$ cat config.mk
export PLATFORM = ihp-sg13g2
export DESIGN_NAME = fifo_uart_tx_flat
export DESIGN_NICKNAME = d
export VERILOG_FILES = /design/src/rtl/fifo_uart_tx_if.sv /design/src/rtl/fifo_uart_tx.sv /design/src/flat_wrapper.sv
export SDC_FILE = /design/constraint.sdc
export NUM_CORES = 1
export LEC_CHECK = 0
export BUFFER_PORTS_ARGS = -buffer_cell sg13g2_buf_2
export CAP_MARGIN = 20
export CORE_UTILIZATION = 58
export CTS_CLUSTER_SIZE = 4
export DETAILED_ROUTE_END_ITERATION = 12
export PLACE_DENSITY = 0.8
export SLEW_MARGIN = 40
export SYNTH_ARGS = -nofsm -noshare
export SYNTH_HDL_FRONTEND = slang
export SYNTH_SLANG_ARGS = --single-unit
$ cat constraint.sdc
create_clock -name clk -period 1.55 [get_ports clk]
set_input_delay 0.31 -clock clk [delete_from_list [all_inputs] [get_ports clk]]
set_output_delay 0.31 -clock clk [all_outputs]
set_load 0.05 [all_outputs]
$ cat src/rtl/fifo_uart_tx_if.sv
// Read port of the 8-bit synchronous FIFO as seen by its single consumer.
// master = the reader (drives pop), slave = the FIFO (drives empty/dout).
interface fifo_uart_tx_if;
  logic       fifo_empty;
  logic [7:0] fifo_dout;
  logic       fifo_pop;

  modport master (
    input  fifo_empty,
    input  fifo_dout,
    output fifo_pop
  );

  modport slave (
    output fifo_empty,
    output fifo_dout,
    input  fifo_pop
  );
endinterface

$ cat src/rtl/fifo_uart_tx.sv
// Drains bytes from the FIFO read port and sends each as an 8N1/8N2 UART frame,
// LSB first. All outputs are decoded from registered state only.
module fifo_uart_tx #(
  parameter int CLKS_PER_BIT = 868,
  parameter int STOP_BITS    = 1
) (
  input  logic           clk,
  input  logic           reset,
  input  logic           enable,
  fifo_uart_tx_if.master fifo,
  output logic           tx,
  output logic           busy,
  output logic           byte_done
);

  localparam int            BW        = (CLKS_PER_BIT > 1) ? $clog2(CLKS_PER_BIT) : 1;
  localparam logic [BW-1:0] BAUD_LAST = BW'(CLKS_PER_BIT - 1);
  localparam logic          STOP_LAST = (STOP_BITS == 2);

  typedef enum logic [2:0] {
    IDLE,
    POP,
    LOAD,
    START,
    DATA,
    STOP
  } state_t;

  state_t        state_reg, state_next;
  logic [BW-1:0] baud_cnt_reg, baud_cnt_next;
  logic [2:0]    bit_cnt_reg, bit_cnt_next;
  logic          stop_cnt_reg, stop_cnt_next;
  logic [7:0]    shift_reg, shift_next;
  logic          baud_last;
  logic          can_start;

  assign baud_last = (baud_cnt_reg == BAUD_LAST);
  assign can_start = enable && !fifo.fifo_empty;

  always_ff @(posedge clk) begin
    if (reset) begin
      state_reg    <= IDLE;
      baud_cnt_reg <= '0;
      bit_cnt_reg  <= '0;
      stop_cnt_reg <= 1'b0;
      shift_reg    <= '0;
    end else begin
      state_reg    <= state_next;
      baud_cnt_reg <= baud_cnt_next;
      bit_cnt_reg  <= bit_cnt_next;
      stop_cnt_reg <= stop_cnt_next;
      shift_reg    <= shift_next;
    end
  end

  always_comb begin
    state_next    = state_reg;
    baud_cnt_next = baud_cnt_reg;
    bit_cnt_next  = bit_cnt_reg;
    stop_cnt_next = stop_cnt_reg;
    shift_next    = shift_reg;
    case (state_reg)
      IDLE: begin
        if (can_start) state_next = POP;
      end
      POP: begin
        state_next = LOAD;
      end
      LOAD: begin
        shift_next    = fifo.fifo_dout;
        baud_cnt_next = '0;
        state_next    = START;
      end
      START: begin
        if (baud_last) begin
          baud_cnt_next = '0;
          bit_cnt_next  = '0;
          state_next    = DATA;
        end else begin
          baud_cnt_next = baud_cnt_reg + 1'b1;
        end
      end
      DATA: begin
        if (baud_last) begin
          baud_cnt_next = '0;
          shift_next    = {1'b0, shift_reg[7:1]};
          if (bit_cnt_reg == 3'd7) begin
            stop_cnt_next = 1'b0;
            state_next    = STOP;
          end else begin
            bit_cnt_next = bit_cnt_reg + 3'd1;
          end
        end else begin
          baud_cnt_next = baud_cnt_reg + 1'b1;
        end
      end
      STOP: begin
        if (baud_last) begin
          baud_cnt_next = '0;
          // enable and empty are only consulted here and in IDLE, so a frame is never cut short
          if (stop_cnt_reg == STOP_LAST) begin
            state_next = can_start ? POP : IDLE;
          end else begin
            stop_cnt_next = stop_cnt_reg + 1'b1;
          end
        end else begin
          baud_cnt_next = baud_cnt_reg + 1'b1;
        end
      end
      default: begin
        state_next = IDLE;
      end
    endcase
  end

  always_comb begin
    tx = 1'b1;
    case (state_reg)
      START:   tx = 1'b0;
      DATA:    tx = shift_reg[0];
      default: tx = 1'b1;
    endcase
  end

  assign fifo.fifo_pop = (state_reg == POP);
  assign busy          = (state_reg != IDLE);
  assign byte_done     = (state_reg == STOP) && baud_last && (stop_cnt_reg == STOP_LAST);

endmodule

$ cat src/flat_wrapper.sv
// flat-port wrapper written by rule: the top's interface ports become plain ports
module fifo_uart_tx_flat 
#(
  parameter int CLKS_PER_BIT = 868,
  parameter int STOP_BITS    = 1
)
  (clk, reset, enable, tx, busy, byte_done, fifo_fifo_empty, fifo_fifo_dout, fifo_fifo_pop);
  fifo_uart_tx_if fifo_i ();
  input  logic clk;
  input  logic reset;
  input  logic enable;
  output logic tx;
  output logic busy;
  output logic byte_done;
  input wire logic [$bits(fifo_i.fifo_empty)-1:0] fifo_fifo_empty;
  input wire logic [$bits(fifo_i.fifo_dout)-1:0] fifo_fifo_dout;
  output wire logic [$bits(fifo_i.fifo_pop)-1:0] fifo_fifo_pop;
  assign fifo_i.fifo_empty = fifo_fifo_empty;
  assign fifo_i.fifo_dout = fifo_fifo_dout;
  assign fifo_fifo_pop = fifo_i.fifo_pop;
  fifo_uart_tx #(.CLKS_PER_BIT(CLKS_PER_BIT), .STOP_BITS(STOP_BITS)) u_core (.clk(clk), .reset(reset), .enable(enable), .fifo(fifo_i), .tx(tx), .busy(busy), .byte_done(byte_done));
endmodule
## After elaboration in Yosys (flattened, before gate mapping)

Cells that the tools add are included.

- Add/sub/neg operators: 3
- Eq/ne operators: 14
- Muxes and demuxes: 22
- Bitwise gates (word level): 1
- Reduce and logical (&&, ||, !) cells: 15

Operators with widths:

| operator | number |
|---|---|
| 3-bit 2-to-1 mux | 9 |
| 10-bit case mux with 2 select lines | 1 |
| 3-bit case mux with 6 select lines | 1 |
| 8-bit case mux with 2 select lines | 1 |
| 10-bit by 1-bit adder with 10-bit output, second input constant | 1 |
| 10-bit equality test, second input constant | 1 |
| 10-bit 2-to-1 mux | 1 |
| 2-bit by 1-bit inequality test with 1-bit output, second input constant | 5 |
| 3-bit equality test, second input constant | 3 |
| 8-bit 2-to-1 mux | 1 |
| 4-bit AND reduction | 2 |
| 2-bit nonzero test | 4 |
| 3-bit by 2-bit equality test with 1-bit output, second input constant | 2 |
| 3-bit case mux with 2 select lines | 1 |
| 6-bit AND reduction | 1 |
| 1-bit 2-to-1 mux | 5 |
| 2-bit inequality test, second input constant | 2 |
| 1-bit case mux with 2 select lines | 2 |
| 3-bit by 1-bit adder with 3-bit output, second input constant | 1 |
| 3-bit by 1-bit equality test with 1-bit output, second input constant | 1 |
| 1-bit logical AND | 3 |
| 3-bit logical NOT | 1 |
| 3-bit nonzero test | 1 |
| 3-bit OR reduction | 1 |
| other kinds (4) | 4 |

- Register bits after elaboration: 25
- Bits of input ports: 12
- Output and inout bits: 4
- Logic and storage cells: 60

## Longest topological paths before layout

Gate-level depths: netlist of the first run.

- Word-level depth: 6
- Mapped depth: 6
- Mapped depth without buffers: 5

## Least setup slack after synthesis of the first run

Ideal clock, no wire load.

- Kind: flip-flop to output port
- Start point: register u_core.baud_cnt_reg[0]
- End point: output port byte_done
- Data arrival time: 1.127 ns
- Data required time: 1.240 ns
- Path slack: 0.113 ns
- Cell stages (with the launch flop): 5
- Path buffers: 1
- Cell sequence: dfrbpq_1 -> nand4_1 -> or4_1 -> buf_4 -> nor3_1

- Longest elaborated chain between the ends: 3

RTL lines:

| what | line | RTL |
|---|---|---|
| start: declaration | fifo_uart_tx.sv:30 | `logic [BW-1:0] baud_cnt_reg, baud_cnt_next;` |
| start signal: assignment | fifo_uart_tx.sv:49 | `baud_cnt_reg <= baud_cnt_next;` |
| 10-bit equality test | fifo_uart_tx.sv:37 | `assign baud_last = (baud_cnt_reg == BAUD_LAST);` |
| 1-bit logical AND (2 in series) | fifo_uart_tx.sv:127 | `assign byte_done = (state_reg == STOP) && baud_last && (stop_cnt_reg == STOP_LAST);` |
| end: declaration | flat_wrapper.sv:14 | `output logic byte_done;` |

Every way passes these cells.

## Worst setup path after layout of the first run

Ends and elaborated chain as after synthesis.

==> flow_summary.ini, run 1 <==
[synthesis]
synth.most_common_cell = dfrbpq_1
ys_ff_latch = 24
yosys.area.top_type = dfrbpq_1
synth_area_leaders = dfrbpq_1 (45%), mux2_1 (7.7%), a21oi_1 (4.9%)
ys_types = 32
synth_area_per_cell_sq_um = 16.3
post-synth-top-area-fraction = 0.454
syn_inst = 159
yosys-top-cells-count = dfrbpq_1 (24), a21oi_1 (14), nand2_1 (13), nor2_1 (13)
ys.flop_type = dfrbpq_1
synth_seq_area_share = 0.454
syn_area_sq_um = 2590
ys_warn_count = 1

[sta]
rsz0062_at_grt = false
fin_crit_ns = 1.40
fin_skew_ns = 0.00732
max_slew.worst_pin.slew_ns = 0.303
fanout_violations = 0
fin_tns_setup_ns = 0
max_freq_mhz = 713
period_share = 0.905
relSlewSlack = 0.879
finalHoldViolCount = 0
setup_viol = 0
final_max_slew_viol_count = 0

[die]
design.die.area_sq_um = 10400
die_w_um = 102
ioPinCount = 16
tapCellCount = 0
row_count = 17
dieHeight_um = 102
core-area_sq_um = 4260
initial_utilization = 0.608

[worst_hold_path]
whs_path_depth = 2
hp-start = reset
hold_end = u_core.state_reg[2]
min_path_type = in -> reg

[placement]
placed_area_sq_um = 2830
port_buffers = 15
gp_congestion = 0.486
dpl.hpwl_um = 3240

[clock_network]
cts_buffers = 5
clockBufferDepth = 2
insertion_delay_ns = 0.20
ctsHoldBuffers = 0
cts_root_buf = buf_2
postCtsSetupBuffers = 0
clkTransAtPathRegs_ns = 0.07
cts_tree = built
cts_resized = 0
cts.htree.levels = 2
cts.sinks = 24

[power]
power_density_nw_per_um2 = 400
p_int_uw = 962
pwr-share-clk = 0.161
p_total_uw = 1160
switching_power_uw = 193
p_comb_frac = 0.085
power_frac_seq = 0.754
p_leak_uw = 0.0959
ir_worst_vdd_mv = 4.83
swShare = 0.167

[worst_setup_path]
rr_worst_depth = 6
ff2ff_setup_slack_ns = 0.23
critPathKind = reg -> out
critPathArrivalTime_ns = 1.09
worstSetupStartpointType = flop
crit_path_end_kind = output port
timing.rr.end = u_core.baud_cnt_reg[9]
r2r-start = u_core.state_reg[2]
cp_max_fo = 6
crit_required_ns = 1.24

[cells_and_area]
finalInstanceArea_sq_um = 2890
drive_gt1_frac = 0.132
n_antenna_cell = 0
largest_register_ff_count = 10
fillerInstances = 207
final_nets = 218
areaGrowthSynthToFinish_pct = 11.6

[routing]
drt_iter0_drc = 56
vias = 1171
dr.pass1.iters = 4
wire_per_inst_um = 20.0
routed_wl_um = 4080
drc = 0
avgViaCountPerCell = 5.74
antenna_left = 0

[global_routing]
grt_pass1_wl_um = 6980
grt_pass1_vias = 1210
track_usage = 0.0595
grt_antenna_before_repair = 0
gr-total-overflow = 0
grt_max_degree = 9

[outcome]
status = finished clean

[run]
max-cap-violations = 0
-- how the worst max path moves through the flow --
stage,slack (ns),end,cells after the start,start
after floorplan,0.11,byte_done,4,u_core.baud_cnt_reg[0]
after detailed placement,0.27,byte_done,4,u_core.baud_cnt_reg[0]
after CTS,0.03,byte_done,4,u_core.baud_cnt_reg[0]
after global routing,0.05,tx,4,u_core.state_reg[2]
after global placement,0.30,byte_done,4,u_core.baud_cnt_reg[0]
final,0.15,byte_done,4,u_core.baud_cnt_reg[0]
-- power groups by stage --
| stage | clock [uW] | combinational, uW | sequential, uW |
|---|---|---|---|
| 4_1_cts | 195 | 97.5 | 870 |
| 2_1_floorplan | 0 | 79.2 | 883 |
| 3_3_place_gp | 0 | 94.0 | 886 |
| 3_5_place_dp | 0 | 97.1 | 887 |
| 6_report | 186 | 98.5 | 871 |
| 5_1_grt | 221 | 111 | 869 |
-- layout by cell type, fill, tap and decap left out, types with 2 or more instances in the layout --
master and instances:
tiehi 24, a21oi_2 2, nor2_1 13, nand4_1 4
buf_2 20, mux2_1 11, nand2_1 13, xor2_1 6
buf_1 9, nor2_2 3, nor3_1 5, nand2b_1 3
o21ai_1 11, nor4_1 2, xnor2_1 4, a21oi_1 14
dfrbpq_1 24, and2_1 3, nor2b_1 5, nand3_1 4
a22oi_1 3, inv_1 11, or2_1 3
-- layout make-up --
cell class                 instances  area, sq um  area share
multi-input combinational        116         1230       0.427
inverter                          11         59.9      0.0207
sequential                        24         1180       0.407
tie                               24          174      0.0603
clock buffer                       5         45.4      0.0157
timing repair buffer              24          201      0.0697
-- metrics by stage --
step                instances  setup slack, ns  utilization  hold WS, ns
global placement          197            0.297        0.665        0.278
CTS                       202           0.0280        0.676        0.293
detailed placement        197            0.270        0.665        0.285
global route              204           0.0514        0.679        0.278
finish                    204            0.147        0.679        0.299
floorplan                 182            0.113            -        0.266
-- routing by layer --
| metal | up-vias | track usage | routed length (um) |
|---|---|---|---|
| Metal4 | 0 | 0.00658 | 223 |
| Metal2 | 492 | 0.161 | 2290 |
| Metal1 | 627 | - | - |
| Metal5 | - | 0 | 0 |
| Metal3 | 52 | 0.0829 | 1570 |
-- worst max-delay path: stages (launching register included) --
cell      delay, ns
dfrbpq_1       0.25
nand4_1        0.14
or4_1          0.23
nor3_1         0.10
buf_2          0.17
-- cell families (layout without fill, tap and decap cells) --
kind of cell | count (synthesis) | count (layout) | share of synthesized area
other cells | 1 | 24 | 0.00280
simple gates | 63 | 63 | 0.221
mux | 11 | 11 | 0.0771
buf+inv | 18 | 40 | 0.0666
xor+xnor | 10 | 10 | 0.0561
compound gates | 32 | 32 | 0.122
flops | 24 | 24 | 0.454
(Power assumes the default switching activity.)
==> inputs of run 2 (changes only) <==
==> constraint.sdc (replaced) <==
create_clock -name clk -period 1.55 [get_ports clk]
set_input_delay 0.31 -clock clk [delete_from_list [all_inputs] [get_ports clk]]
set_output_delay 0.31 -clock clk [all_outputs]
set_load 0.1 [all_outputs]
==> run 2 against run 1 <==
  * Largest cell class unchanged
  * Clock skew rose by 0.0036 ns
  * Combinational power rose by 9%
  * Power rose by 1.5%
  * Critical endpoint unchanged
  * Flip-flop and latch count did not move
  * Worst hold slack got worse by 0.021 ns
  * Non-clock buffer count fell by 2
  * Count of clock-buffer cells in the layout did not move
  * First-iteration DRC count rose by 46%
  * Highest routed layer unchanged
==> flow_summary.ini, run 2 (synthesized netlist as in run 1, its figures left out) <==
[routing]
vias = 1112
drc = 0
wl_metal3_um = 1600
dr.pass1.iters = 4
dr_wl_metal4_um = 73
avgViaCountPerCell = 5.50
drt_iter0_drc = 82
routed_wl_um = 3960
wire_per_inst_um = 19.6
top_layer = Metal4
antenna_left = 0
wl_metal2_um = 2280

[die]
initial_utilization = 0.608
row_count = 17
core-area_sq_um = 4260
dieHeight_um = 102
design.die.area_sq_um = 10400
tapCellCount = 0
die_w_um = 102
ioPinCount = 16

[power]
power_frac_seq = 0.744
swShare = 0.179
p_comb_frac = 0.092
power_density_nw_per_um2 = 405
pwr-share-clk = 0.164
switching_power_uw = 210
p_int_uw = 963
ir_worst_vdd_mv = 3.47
p_leak_uw = 0.0977

[clock_network]
insertion_delay_ns = 0.21
clkTransAtPathRegs_ns = 0.08
clockBufferDepth = 2
cts_tree = built
cts_buffers = 5
cts.htree.levels = 2
cts.sinks = 24
cts_root_buf = buf_2

[run]
max-cap-violations = 0

[worst_setup_path]
rr_worst_depth = 6
critPathKind = reg -> out
worstSetupStartpointType = flop
ff2ff_setup_slack_ns = 0.24
crit_path_end_kind = output port
cp_max_fo = 4
crit_required_ns = 1.24
timing.rr.end = u_core.baud_cnt_reg[9]
critPathArrivalTime_ns = 1.13
r2r-start = u_core.state_reg[2]

[worst_hold_path]
hold_end = u_core.bit_cnt_reg[2]
hp-start = reset
min_path_type = in -> reg
whs_path_depth = 2

[global_routing]
grt_max_degree = 9
grt_antenna_before_repair = 0
gr-total-overflow = 0
grt_pass1_wl_um = 6650
track_usage = 0.0575
grt_pass1_vias = 1172

[placement]
gp_congestion = 0.488
placed_area_sq_um = 2840
port_buffers = 15
dpl.hpwl_um = 3060

[cells_and_area]
drive_gt1_frac = 0.153
final_common_cell = tiehi
areaGrowthSynthToFinish_pct = 11.8
n_antenna_cell = 0
largest_register_ff_count = 10
final_nets = 216
layout_common_cells = tiehi (24), dfrbpq_1 (23), buf_2 (20)
fillerInstances = 213
finalInstanceArea_sq_um = 2900

[sta]
setup_viol = 0
max_freq_mhz = 694
period_share = 0.930
finalHoldViolCount = 0
relSlewSlack = 0.875
max_slew.worst_pin.slew_ns = 0.313
fanout_violations = 0
fin_tns_setup_ns = 0
fin_crit_ns = 1.44
rsz0062_at_grt = false
final_max_slew_viol_count = 0
fin_skew_ns = 0.0109

[outcome]
status = finished clean
run 2: worst max-delay path by stage:
stage,startpoint,endpoint,slack [ns],depth (start not counted)
global placement,u_core.baud_cnt_reg[0],u_core.bit_cnt_reg[2],0.27,6
finish,u_core.baud_cnt_reg[5],byte_done,0.11,4
detailed placement,u_core.state_reg[1],u_core.shift_reg[4],0.24,6
global route,u_core.state_reg[1],tx,0.009,4
floorplan,u_core.state_reg[1],tx,0.06,4
CTS,u_core.baud_cnt_reg[0],byte_done,0.02,4
run 2: timing repair:
action,in CTS,in global routing
endpoints found under the hold margin,0,0
gates resized for setup,0,3
hold buffers,0,0
setup buffers,0,0
endpoints found under the setup margin,0,2
run 2: power groups by stage:
stage | registers [uW] | logic [uW] | clock network, uW
after floorplan | 883 | 90.1 | 0
final | 872 | 107 | 193
after global routing | 871 | 119 | 227
after CTS | 871 | 106 | 201
after global placement | 887 | 104 | 0
after detailed placement | 889 | 106 | 0
run 2: layer usage:
layer,vias up,global-route usage
Metal2,481,0.152
Metal1,621,-
Metal3,10,0.0863
Metal5,-,0
Metal4,0,0.00141
run 2: layout make-up:
type                    count  area, sq um  share of cell area
multi-input cells         116         1240               0.430
flip-flops and latches     24         1180               0.407
repair buffers             22          194              0.0670
tie cells                  24          174              0.0602
inverters                  11         59.9              0.0207
clock buffers               5         45.4              0.0157
run 2: worst max-delay path, stage by stage (launching register included):
cell      delay (ns)
dfrbpq_1        0.23
nand4_1         0.15
or4_1           0.27
nor3_2          0.09
buf_4           0.19
run 2: per-stage QoR:
step	setup slack, ns	util	instances	total power [uW]	hold WS [ns]
2_1_floorplan	0.0595	-	182	973	0.266
3_3_place_gp	0.272	0.667	197	991	0.275
3_5_place_dp	0.240	0.667	197	994	0.287
4_1_cts	0.0242	0.678	202	1180	0.272
5_1_grt	0.00930	0.680	202	1220	0.255
6_report	0.108	0.680	202	1170	0.278
==> inputs of run 3 (changes only) <==
--- a/config.mk
+++ b/config.mk
@@ -10,7 +10,7 @@
 export CORE_UTILIZATION = 58
 export CTS_CLUSTER_SIZE = 4
 export DETAILED_ROUTE_END_ITERATION = 12
-export PLACE_DENSITY = 0.8
+export PLACE_DENSITY = 0.86
 export SLEW_MARGIN = 40
 export SYNTH_ARGS = -nofsm -noshare
 export SYNTH_HDL_FRONTEND = slang
==> run 3 against run 2 <==
  * Clock power decreased by 2%
  * Count of clock-buffer cells in the layout unchanged
  * Global-route usage increased by 1.0 points
  * Sequential power barely moved
  * Critical path depth unchanged
  * First-iteration DRC count up 49%
  * Wire length rose by 12%
  * Die area did not move
  * Critical endpoint unchanged
  * Largest power group unchanged
==> flow_summary.ini, run 3 (synthesized netlist as in run 1, its figures left out) <==
[global_routing]
grt_pass1_vias = 1249
gr-total-overflow = 0
grt_max_degree = 9
grt_pass1_wl_um = 7600
grt_antenna_before_repair = 0
track_usage = 0.0676

[cells_and_area]
areaGrowthSynthToFinish_pct = 11.8
n_antenna_cell = 0
largest_register_ff_count = 10
drive_gt1_frac = 0.138
fillerInstances = 208
final_nets = 217
layout_common_cells = dfrbpq_1 (24), tiehi (24), buf_2 (19)

[sta]
fin_skew_ns = 0.0133
max_freq_mhz = 689
final_max_slew_viol_count = 0
fin_hold_ws_ns = 0.282
max_slew.worst_pin.slew_ns = 0.239
fanout_violations = 0
fin_tns_setup_ns = 0
rsz0062_at_grt = false
relSlewSlack = 0.904
finalHoldViolCount = 0
period_share = 0.937
fin_crit_ns = 1.45
setup_viol = 0

[routing]
antenna_left = 0
drc = 0
dr.pass1.iters = 4
routed_wl_um = 4440
avgViaCountPerCell = 5.98
wire_per_inst_um = 21.9
drt_iter0_drc = 122
vias = 1213

[worst_hold_path]
min_path_type = in -> reg

[die]
design.die.area_sq_um = 10400
die_w_um = 102
tapCellCount = 0
dieHeight_um = 102
row_count = 17
initial_utilization = 0.608
ioPinCount = 16
core-area_sq_um = 4260

[worst_setup_path]
crit_required_ns = 1.24
critPathArrivalTime_ns = 1.14
worstSetupStartpointType = flop
crit_path_top_delay_cell = dfrbpq_1
crit_path_end_kind = output port
critPathKind = reg -> out
cp_max_fo = 6
path_cells = nand4_1, or4_1, nor3_2, buf_4
slowest_delay_ns = 0.26

[clock_network]
cts_buffers = 5
ctsHoldBuffers = 0
clockBufferDepth = 2
clkTransAtPathRegs_ns = 0.07
cts_tree = built
cts.htree.levels = 2
insertion_delay_ns = 0.21
cts_root_buf = buf_2
cts.sinks = 24

[placement]
gp_congestion = 0.475
port_buffers = 15
dpl.hpwl_um = 3480

[power]
ir_worst_vdd_mv = 2.66
p_total_uw = 1170
p_leak_uw = 0.0960
power_density_nw_per_um2 = 405

[run]
max-cap-violations = 0

[outcome]
status = finished clean
-- run 3: where the power goes --
part           total, uW  switching [uW]  internal [uW]
Sequential           871            11.3            859
Clock                189             124           64.6
Combinational        112            74.0           38.4
Total               1170             210            962
-- run 3: critical path, delay by kind of cell (launching register included) --
| kind | cells | cell delay [ns] |
|---|---|---|
| simple gates | 3 | 0.48 |
| flops | 1 | 0.26 |
| buf+inv | 1 | 0.19 |
-- run 3: final timing paths --
| kind | start | to | slack (ns) | depth (start not counted) |
|---|---|---|---|---|
| worst min register to register | u_core.shift_reg[2] | u_core.shift_reg[2] | 0.30 | 2 |
| worst max register to register | u_core.state_reg[2] | u_core.baud_cnt_reg[9] | 0.23 | 6 |
| worst min-delay path | reset | u_core.bit_cnt_reg[2] | 0.28 | 2 |
| worst max-delay path | u_core.baud_cnt_reg[0] | byte_done | 0.1 | 4 |
-- run 3: routing by layer --
layer / routed length (um) / global-route usage
Metal3: 1600 / 0.0880
Metal4: 213 / 0.00235
Metal5: 16 / 0
Metal2: 2610 / 0.196
-- run 3: stage by stage --
step	cells	area, sq um	worst slack (ns)	utilization
after detailed placement	197	2840	0.186	0.667
after floorplan	182	2760	0.0595	-
after global routing	203	2900	0.00501	0.680
after global placement	197	2840	0.246	0.667
final	203	2900	0.0978	0.680
after CTS	202	2890	0.00616	0.679
-- run 3: area by class of cell --
type / count / area, sq um / share of cell area
clock buffer: 5 / 45.4 / 0.0157
inverter: 11 / 59.9 / 0.0207
multi-input combinational: 116 / 1240 / 0.429
sequential: 24 / 1180 / 0.406
tie: 24 / 174 / 0.0602
timing repair buffer: 23 / 200 / 0.0689
-- run 3: what timing repair did --
action / 4_1_cts / 5_1_grt
gates cloned: 0 / 0
pin swaps: 1 / 1
setup endpoints to repair: 1 / 1
gates resized for setup: 1 / 0
setup buffers: 0 / 1
